$ cat config.mk
export PLATFORM = ihp-sg13g2
export DESIGN_NAME = uart_rx_flat
export DESIGN_NICKNAME = d
export VERILOG_FILES = /design/src/rtl/uart_rx_if.sv /design/src/rtl/uart_rx.sv /design/src/flat_wrapper.sv
export SDC_FILE = /design/constraint.sdc
export NUM_CORES = 1
export LEC_CHECK = 0
export BUFFER_PORTS_ARGS = -buffer_cell sg13g2_buf_2
export CORE_ASPECT_RATIO = 0.75
export CORE_UTILIZATION = 54
export DETAILED_ROUTE_END_ITERATION = 12
export PLACE_DENSITY = 0.77
export SYNTH_ARGS = -nofsm -noshare
export SYNTH_HDL_FRONTEND = slang
export SYNTH_SLANG_ARGS = --single-unit
$ cat constraint.sdc
create_clock -name clk -period 3.2 [get_ports clk]
set_input_delay 0.16 -clock clk [delete_from_list [all_inputs] [get_ports clk]]
set_output_delay 0.16 -clock clk [all_outputs]
set_load 0.005 [all_outputs]
$ cat src/rtl/uart_rx_if.sv
// Serial-line and result signals of the UART receiver.
// The master side drives the line and frame configuration; the slave side is the receiver.
interface uart_rx_if #(
  parameter int DATA_WIDTH = 8
);
  logic                  rx_in;
  logic [5:0]            prescale;
  logic                  par_en;
  logic                  par_typ;
  logic [DATA_WIDTH-1:0] data_out;
  logic                  data_valid;
  logic                  par_err;
  logic                  stp_err;
  logic                  busy;

  modport master (
    output rx_in, prescale, par_en, par_typ,
    input  data_out, data_valid, par_err, stp_err, busy
  );

  modport slave (
    input  rx_in, prescale, par_en, par_typ,
    output data_out, data_valid, par_err, stp_err, busy
  );
endinterface

$ cat src/rtl/uart_rx.sv
// Oversampling UART receiver: start detection, 2-of-3 mid-bit voting, LSB-first data,
// optional parity and stop check, one-cycle result pulses.
module uart_rx #(
  parameter int DATA_WIDTH = 8
) (
  input  logic       clk,
  input  logic       rst,
  uart_rx_if.slave   bus,
  output logic [2:0] state_o
);
  localparam int BW = (DATA_WIDTH > 1) ? $clog2(DATA_WIDTH) : 1;
  localparam logic [BW-1:0] LAST_BIT = BW'(DATA_WIDTH - 1);

  typedef enum logic [2:0] {
    S_IDLE   = 3'd0,
    S_START  = 3'd1,
    S_DATA   = 3'd2,
    S_PARITY = 3'd3,
    S_STOP   = 3'd4
  } state_t;

  state_t                state_q, state_d;
  logic                  rx_meta_q, rx_s_q;
  logic [5:0]            p_q, p_d;
  logic [5:0]            edge_q, edge_d;
  logic [BW-1:0]         bit_q, bit_d;
  logic [DATA_WIDTH-1:0] shift_q, shift_d;
  logic [DATA_WIDTH-1:0] data_q, data_d;
  logic                  pen_q, pen_d;
  logic                  ptyp_q, ptyp_d;
  logic                  s0_q, s0_d;
  logic                  s1_q, s1_d;
  logic                  vote_q, vote_d;
  logic                  mis_q, mis_d;
  logic                  valid_q, valid_d;
  logic                  perr_q, perr_d;
  logic                  serr_q, serr_d;
  logic [5:0]            half;
  logic [5:0]            p_sel;
  logic                  bit_end;

  assign half    = p_q >> 1;
  assign bit_end = (edge_q == (p_q - 6'd1));
  assign p_sel   = ((bus.prescale == 6'd16) || (bus.prescale == 6'd32)) ? bus.prescale : 6'd8;

  always_ff @(posedge clk or negedge rst) begin
    if (!rst) begin
      rx_meta_q <= 1'b1;
      rx_s_q    <= 1'b1;
    end else begin
      rx_meta_q <= bus.rx_in;
      rx_s_q    <= rx_meta_q;
    end
  end

  always_ff @(posedge clk or negedge rst) begin
    if (!rst) begin
      state_q <= S_IDLE;
      p_q     <= '0;
      edge_q  <= '0;
      bit_q   <= '0;
      shift_q <= '0;
      data_q  <= '0;
      pen_q   <= 1'b0;
      ptyp_q  <= 1'b0;
      s0_q    <= 1'b1;
      s1_q    <= 1'b1;
      vote_q  <= 1'b1;
      mis_q   <= 1'b0;
      valid_q <= 1'b0;
      perr_q  <= 1'b0;
      serr_q  <= 1'b0;
    end else begin
      state_q <= state_d;
      p_q     <= p_d;
      edge_q  <= edge_d;
      bit_q   <= bit_d;
      shift_q <= shift_d;
      data_q  <= data_d;
      pen_q   <= pen_d;
      ptyp_q  <= ptyp_d;
      s0_q    <= s0_d;
      s1_q    <= s1_d;
      vote_q  <= vote_d;
      mis_q   <= mis_d;
      valid_q <= valid_d;
      perr_q  <= perr_d;
      serr_q  <= serr_d;
    end
  end

  always_comb begin
    state_d = state_q;
    p_d     = p_q;
    edge_d  = bit_end ? 6'd0 : (edge_q + 6'd1);
    bit_d   = bit_q;
    shift_d = shift_q;
    data_d  = data_q;
    pen_d   = pen_q;
    ptyp_d  = ptyp_q;
    s0_d    = s0_q;
    s1_d    = s1_q;
    vote_d  = vote_q;
    mis_d   = mis_q;
    valid_d = 1'b0;
    perr_d  = 1'b0;
    serr_d  = 1'b0;

    // Three samples straddle the bit centre; the vote is ready well before bit end.
    if (state_q != S_IDLE) begin
      if (edge_q == (half - 6'd1)) s0_d = rx_s_q;
      if (edge_q == half)          s1_d = rx_s_q;
      if (edge_q == (half + 6'd1)) vote_d = (s0_q & s1_q) | (s0_q & rx_s_q) | (s1_q & rx_s_q);
    end

    case (state_q)
      S_IDLE: begin
        edge_d = 6'd0;
        if (!rx_s_q) begin
          state_d = S_START;
          p_d     = p_sel;
          pen_d   = bus.par_en;
          ptyp_d  = bus.par_typ;
          bit_d   = '0;
          mis_d   = 1'b0;
        end
      end
      S_START: begin
        if (bit_end) state_d = vote_q ? S_IDLE : S_DATA;
      end
      S_DATA: begin
        if (bit_end) begin
          shift_d = {vote_q, shift_q[DATA_WIDTH-1:1]};
          if (bit_q == LAST_BIT) begin
            bit_d   = '0;
            state_d = pen_q ? S_PARITY : S_STOP;
          end else begin
            bit_d = bit_q + 1'b1;
          end
        end
      end
      S_PARITY: begin
        if (bit_end) begin
          mis_d   = (vote_q != ((^shift_q) ^ ptyp_q));
          state_d = S_STOP;
        end
      end
      S_STOP: begin
        if (bit_end) begin
          state_d = S_IDLE;
          perr_d  = mis_q;
          serr_d  = ~vote_q;
          if (vote_q && !mis_q) begin
            valid_d = 1'b1;
            data_d  = shift_q;
          end
        end
      end
      default: state_d = S_IDLE;
    endcase
  end

  assign bus.data_out   = data_q;
  assign bus.data_valid = valid_q;
  assign bus.par_err    = perr_q;
  assign bus.stp_err    = serr_q;
  assign bus.busy       = (state_q != S_IDLE);
  assign state_o        = state_q;
endmodule
$ cat src/flat_wrapper.sv
// flat-port wrapper written by rule: the top's interface ports become plain ports
module uart_rx_flat 
#(
  parameter int DATA_WIDTH = 8
)
  (clk, rst, state_o, bus_rx_in, bus_prescale, bus_par_en, bus_par_typ, bus_data_out, bus_data_valid, bus_par_err, bus_stp_err, bus_busy);
  uart_rx_if #(.DATA_WIDTH(DATA_WIDTH)) bus_i ();
  input  logic clk;
  input  logic rst;
  output logic [2:0] state_o;
  input wire logic [$bits(bus_i.rx_in)-1:0] bus_rx_in;
  input wire logic [$bits(bus_i.prescale)-1:0] bus_prescale;
  input wire logic [$bits(bus_i.par_en)-1:0] bus_par_en;
  input wire logic [$bits(bus_i.par_typ)-1:0] bus_par_typ;
  output wire logic [$bits(bus_i.data_out)-1:0] bus_data_out;
  output wire logic [$bits(bus_i.data_valid)-1:0] bus_data_valid;
  output wire logic [$bits(bus_i.par_err)-1:0] bus_par_err;
  output wire logic [$bits(bus_i.stp_err)-1:0] bus_stp_err;
  output wire logic [$bits(bus_i.busy)-1:0] bus_busy;
  assign bus_i.rx_in = bus_rx_in;
  assign bus_i.prescale = bus_prescale;
  assign bus_i.par_en = bus_par_en;
  assign bus_i.par_typ = bus_par_typ;
  assign bus_data_out = bus_i.data_out;
  assign bus_data_valid = bus_i.data_valid;
  assign bus_par_err = bus_i.par_err;
  assign bus_stp_err = bus_i.stp_err;
  assign bus_busy = bus_i.busy;
  uart_rx #(.DATA_WIDTH(DATA_WIDTH)) u_core (.clk(clk), .rst(rst), .bus(bus_i), .state_o(state_o));
endmodule
==> results.md, run 1 <==
* Max-cap viol count at 0
* Number of ports placed on the die boundary at 26
* Worst hold path stage count at 3
* Metal2 WL at 3290 um
* Critical path start-end classification: flip-flop to flip-flop
* Total length of routed Metal4 wires at 67 um
* Count of cell types in the netlist at 28
* Bufs on Longest Clock Path at 2
* Initial DRC count at 112
* Sum of negative setup slack at 0 ps
* Count of H-tree levels built during CTS at 3
* Number of buffers and inverters on the critical path at 1
* Initial antenna violation count at 0
* Post-layout minimum cycle time at 1460 ps
* Biggest cell delay along the critical path at 260 ps
* Final setup skew at 4.28 ps
* Largest net degree at the start of global routing at 9
* Average cell area after synthesis at 19.7 um^2
* Count of yosys warnings during synthesis at 1
* Unrepaired setup endpoints after global routing: false
* Run status: completed
* Std-Cell Core Area at 6530 um^2
* Fraction of synthesized cell area taken by the top area cell type at 54.7%
* Post-layout net count at 244
* Worst endpoint required time at 3310 ps
* Final slew viol count at 0
* Power after layout at 1280 uW
* Number of search-and-repair iterations in the first detailed-routing pass at 4
* Stages on the worst setup path at 7
* Die height at 107 um
* Initial standard-cell utilization of the core at 57.6%
* Fmax achieved at 0.683 GHz
* Area enclosed by the die boundary at 14100 um^2
* Clock-pin slew of the registers on the worst-case setup and hold paths at 50 ps
* Most common cell after layout, fill and taps aside: sg13g2_dfrbpq_1
* Final cycle utilization of the critical path at 45.8%
* Syn nets at 202
* Cts-stage hold buffer count at 0
* Number of standard cells after synthesis at 191
* Number of register bits inferred by synthesis at 42
* Standby leakage power at 0.173 uW
* Cell at the root of the clock tree: sg13g2_buf_4
* Critical Path Sink Type: flip-flop
* Antenna-violating nets left at 0
* Post-synthesis sequential area ratio at 54.7%
* Total half-perimeter wirelength after legalization and detailed placement at 4520 um
* Class of the most critical hold timing path: primary input to flip-flop
* Tapcell Cnt at 0
* Power density relative to cell area at 309 nW/um^2
* Netlist area before placement at 3760 um^2
* Worst-Skew Late Latency at 230 ps
* Relative area change from synthesis to final layout at 10.2%
* Cell with the biggest individual delay on the critical path: sg13g2_dfrbpq_1
* Final GP Congestion at 0.493
* WL Metal3 at 2670 um
* Overall die width at 131 um
* Count of buffers inserted at the top-level ports at 25
* CP Launch Type: flip-flop
* Cell type with the largest total area after synthesis: sg13g2_dfrbpq_1
* Total setup violations reported at the end of the flow at 0
* Via count of the first global-routing pass at 1516
* Final routed DRC violation total at 0
* GRT overflow at 0
* Via/cell ratio at 6.26
* Fraction of layout instances using a drive strength above 1 at 16.0%
* Crit-path leading delay family: multiplexers
* Actual transition at the worst max-transition pin at 232 ps
* Most frequent cells in the layout: sg13g2_dfrbpq_1, sg13g2_buf_2, sg13g2_mux2_1
* Highest fanout seen on the critical path at 8
* Total Routed Length at 6030 um
* Pins over their fanout limit at 0
* Cells taking the most area after synthesis: sg13g2_dfrbpq_1, sg13g2_mux2_1, sg13g2_xnor2_1
* Placed instance area at 3970 um^2
* Inserted Clock Buffers at 9
* Clock tree from TritonCTS: done
* DR vias at 1483
* Worst setup timing slack at the placement stage at 1750 ps
* Site Rows at 18
* Post-CTS Resized at 0
* Worst reg2reg path depth at 7
* Final std cell area, no fill at 4150 um^2
* Post-route worst setup slack at 1740 ps
* Flip-flop cell with the highest count after synthesis: sg13g2_dfrbpq_1
* Dominant cell type by count on the critical path: sg13g2_mux2_1
* Arrival time at the worst endpoint at 1580 ps
* Max-Slew Margin vs Limit at 90.8%
* Avg WL per Cell at 25.4 um
* Total routing resource utilization after global routing at 6.62%
* Number of antenna diodes at 0
* Number of hold violations in the final report at 0
* Post-CTS setup buffers at 0
* Global-route wire length before repair at 9880 um
* Count of clock tree sinks at 42
* Critical path, cell by cell: xor2_1 -> mux2_1 -> a21o_2 -> and2_2 -> and2_1 -> buf_1 -> mux2_1
* VDD IR max at 0.00259 V
-- tightest hold or removal path: stages --
cell and delay, ps:
sg13g2_buf_2 60, sg13g2_nand2_1 30, sg13g2_o21ai_1 40
-- path summary, 6_finish.rpt --
check / startpoint / end / slack (ps)
worst min-delay path: bus_par_en / u_core.pen_q / 90
max in group asynchronous: rst / u_core.bit_q[0] / 2490
worst max register to register: u_core.p_q[5] / u_core.bus.data_out[4] / 1740
worst max-delay path: u_core.p_q[5] / u_core.bus.data_out[4] / 1740
worst min register to register: u_core.rx_meta_q / u_core.rx_s_q / 200
min in group asynchronous: rst / u_core.edge_q[2] / 160
-- cell families after synthesis --
kind of cell / count (synthesis) / synth area share (%)
XOR/XNOR: 23 / 8.87
buffers and inverters: 17 / 4.43
AO/OA/AOI/OAI: 21 / 5.78
flip-flops: 42 / 54.7
multiplexers: 21 / 10.1
AND/OR/NAND/NOR: 67 / 16.1
-- per-layer routing --
layer / GRT usage (%) / share of wire, % / up-vias
Metal1: - / - / 775
Metal5: 0 / 0 / -
Metal2: 17.8 / 55 / 687
Metal4: 0 / 1.1 / 0
Metal3: 9.92 / 44 / 21
-- final cells by class --
type,count,area (um^2)
multi-input combinational,132,1540
clock buffer,9,131
inverter,9,49.0
timing repair buffer,39,337
clock inverter,6,32.7
fill,310,2380
sequential,42,2060
-- through the flow --
stage,hold slack [ps],cells,util (%)
floorplan,184,191,-
global placement,184,221,60.8
detailed placement,184,221,60.8
CTS,21.5,236,63.2
global route,62.1,237,63.5
finish,86.7,237,63.5
-- flip-flops by register name, indices dropped and copies added (netlist names) --
register and cells:
u_core.s1_q 1, u_core.bus.par_err 1, u_core.mis_q 1, u_core.bus.stp_err 1, u_core.s0_q 1, u_core.vote_q 1
u_core.bit_q 3, u_core.bus.data_out 8, u_core.bus.data_valid 1, u_core.edge_q 6, u_core.pen_q 1, u_core.shift_q 8
u_core.p_q 3, u_core.rx_meta_q 1, u_core.state_o 3, u_core.ptyp_q 1, u_core.rx_s_q 1
-- power breakdown --
group          internal [uW]  switching [uW]
Sequential               788            49.9
Clock                    109             120
Combinational            102             113
Total                    998             282
-- Yosys cell counts, types with 2 or more instances --
library cell / n
sg13g2_a21o_1: 4
sg13g2_a21oi_1: 6
sg13g2_a22oi_1: 4
sg13g2_and2_1: 5
sg13g2_and4_1: 3
sg13g2_buf_2: 3
sg13g2_buf_4: 3
sg13g2_buf_8: 2
sg13g2_dfrbpq_1: 42
sg13g2_inv_1: 9
sg13g2_mux2_1: 21
sg13g2_nand2_1: 12
sg13g2_nand2b_1: 4
sg13g2_nand3_1: 8
sg13g2_nand4_1: 5
sg13g2_nor2_1: 14
sg13g2_nor2b_1: 2
sg13g2_nor3_1: 8
sg13g2_o21ai_1: 6
sg13g2_xnor2_1: 20
sg13g2_xor2_1: 3
No activity file was read; power rests on OpenSTA's default activity.
==> run 2, diff against run 1 <==
--- a/config.mk
+++ b/config.mk
@@ -7,9 +7,9 @@
 export LEC_CHECK = 0
 export BUFFER_PORTS_ARGS = -buffer_cell sg13g2_buf_2
 export CORE_ASPECT_RATIO = 0.75
-export CORE_UTILIZATION = 54
+export CORE_UTILIZATION = 51
 export DETAILED_ROUTE_END_ITERATION = 12
-export PLACE_DENSITY = 0.77
+export PLACE_DENSITY = 0.76
 export SYNTH_ARGS = -nofsm -noshare
 export SYNTH_HDL_FRONTEND = slang
 export SYNTH_SLANG_ARGS = --single-unit
==> constraint.sdc (replaced) <==
create_clock -name clk -period 1.3 [get_ports clk]
set_input_delay 0.065 -clock clk [delete_from_list [all_inputs] [get_ports clk]]
set_output_delay 0.065 -clock clk [all_outputs]
set_load 0.005 [all_outputs]
==> run 2 against run 1 <==
Against the previous run:
- utilization fell by 2.9 points
- count of clock-buffer cells in the layout stayed put
- global-route usage down 0.99 points
- critical path type unchanged
- largest power group unchanged
==> results.md, run 2 (synthesized netlist as in run 1, its figures left out) <==
* Post-layout net count at 257
* Worst-Skew Late Latency at 230 ps
* Count of clock tree sinks at 42
* Critical path, cell by cell: xor2_1 -> mux2_1 -> a21o_2 -> and2_2 -> and2_2 -> buf_8 -> mux2_1
* Capture instance of the worst register-to-register path: u_core.bus.data_out[4]
* Most heavily used metal layer in global routing: Metal2
* Unrepaired setup endpoints after global routing: true
* Class of the most critical hold timing path: primary input to flip-flop
* Relative area change from synthesis to final layout at 14.4%
* Smallest hold slack at 31.1 ps
* Critical path start-end classification: flip-flop to flip-flop
* Post-layout minimum cycle time at 1230 ps
* Fraction of layout instances using a drive strength above 1 at 17.6%
* Post-route worst setup slack at 73.2 ps
* Worst endpoint required time at 1410 ps
* Max-Slew Margin vs Limit at 91.0%
* Worst hold path stage count at 2
* CP Launch Type: flip-flop
* WL Metal3 at 2720 um
* Global-route Metal2 utilization at 12.4%
* Highest fanout seen on the critical path at 8
* Final setup skew at 5.17 ps
* Overall die width at 134 um
* Number of search-and-repair iterations in the first detailed-routing pass at 4
* Area enclosed by the die boundary at 14700 um^2
* Global-route wire length before repair at 9380 um
* Fmax achieved at 0.815 GHz
* Final GP Congestion at 0.534
* Total of fill cells in the finished design at 375
* Number of hold violations in the final report at 0
* Final cell utilization of the core at 60.6%
* Count of buffers inserted at the top-level ports at 25
* Worst setup slack for register-to-register paths at 70 ps
* Count of H-tree levels built during CTS at 3
* GRT overflow at 0
* Initial DRC count at 88
* Total setup violations reported at the end of the flow at 0
* Total half-perimeter wirelength after legalization and detailed placement at 4310 um
* Hold Crit Endpoint: u_core.ptyp_q
* Site Rows at 19
* Most common cell after layout, fill and taps aside: sg13g2_dfrbpq_1
* DR vias at 1490
* Clock-pin slew of the registers on the worst-case setup and hold paths at 40 ps
* Cell with the biggest individual delay on the critical path: sg13g2_dfrbpq_2
* Std-Cell Core Area at 7100 um^2
* Initial standard-cell utilization of the core at 53.0%
* Critical Path Sink Type: flip-flop
* Inserted Clock Buffers at 9
* Most frequent cells in the layout: sg13g2_dfrbpq_1, sg13g2_buf_2, sg13g2_buf_1
* Hold Crit Start: bus_par_typ
* Antenna-violating nets left at 0
* Via/cell ratio at 5.96
* Global routing Metal4 resource utilization at 0.219%
* Metal3 track demand over resource in global routing at 10.1%
* Total routing resource utilization after global routing at 5.63%
* Pins over their fanout limit at 0
* Via count of the first global-routing pass at 1644
* Initial antenna violation count at 0
* Actual transition at the worst max-transition pin at 226 ps
* Total length of routed Metal4 wires at 126 um
* Tapcell Cnt at 0
* Max-cap viol count at 0
* Total Routed Length at 5530 um
* Worst setup timing slack at the placement stage at 73.7 ps
* Sum of negative setup slack at 0 ps
* Final cycle utilization of the critical path at 94.4%
* Power density relative to cell area at 735 nW/um^2
* Clock tree from TritonCTS: done
* Power after layout at 3160 uW
* Worst reg2reg path depth at 7
* Crit-path leading delay family: multiplexers
* Worst setup startpoint: u_core.edge_q[5]
* VDD IR max at 0.00535 V
* Metal2 WL at 2680 um
* Standby leakage power at 0.196 uW
* Final slew viol count at 0
* Run status: completed
* Cell at the root of the clock tree: sg13g2_buf_4
* Avg WL per Cell at 22.1 um
* Number of buffers and inverters on the critical path at 1
* Arrival time at the worst endpoint at 1340 ps
* Final routed DRC violation total at 0
* Number of antenna diodes at 0
* Beginning of the worst register-to-register path: u_core.edge_q[5]
* Biggest cell delay along the critical path at 190 ps
* Die height at 109 um
* Number of ports placed on the die boundary at 26
* Largest net degree at the start of global routing at 9
* Bufs on Longest Clock Path at 2
==> run 2: changes by cell type in the layout (fill, tap and decap cells not counted), sizes merged <==
cell         change
buf             +12
dlygate4sd3      +1
==> run 2: what timing repair did <==
action	4_1_cts	5_1_grt
hold endpoints to repair	2	0
setup buffers	0	1
setup endpoints to repair	0	13
resized for setup	0	4
hold buffers	2	0
==> run 2: final cells by class <==
type / count / area [um^2] / area share, %
Multi-Input combinational cell: 132 / 1550 / 36.1
Timing Repair Buffer: 52 / 481 / 11.2
Clock buffer: 9 / 131 / 3.03
Inverter: 9 / 49.0 / 1.14
Clock inverter: 6 / 32.7 / 0.759
Sequential cell: 42 / 2060 / 47.8
==> run 2: worst max path at each step <==
stage,end,slack [ps],depth (start not counted)
final,u_core.bus.data_out[4],70,7
after global routing,u_core.bus.data_out[4],-6,7
after CTS,u_core.bus.data_out[4],60,7
after detailed placement,u_core.bus.data_out[1],70,7
after global placement,u_core.bus.data_out[4],110,7
after floorplan,u_core.bus.data_out[1],100,7
==> run 2: per-layer routing <==
| layer | share of wire (%) | vias up |
|---|---|---|
| Metal4 | 2.3 | 0 |
| Metal3 | 49 | 27 |
| Metal1 | - | 803 |
| Metal5 | 0 | - |
| Metal2 | 48 | 660 |
==> run 2: stage by stage <==
step                cell area [um^2]  std cells
CTS                             4270        249
floorplan                       3760        191
global route                    4310        250
global placement                4070        232
finish                          4310        250
detailed placement              4070        232
==> run 2: report_power, final <==
part / internal (uW) / switching [uW]
sequential: 1940 / 90.4
clock: 268 / 287
combinational: 273 / 307
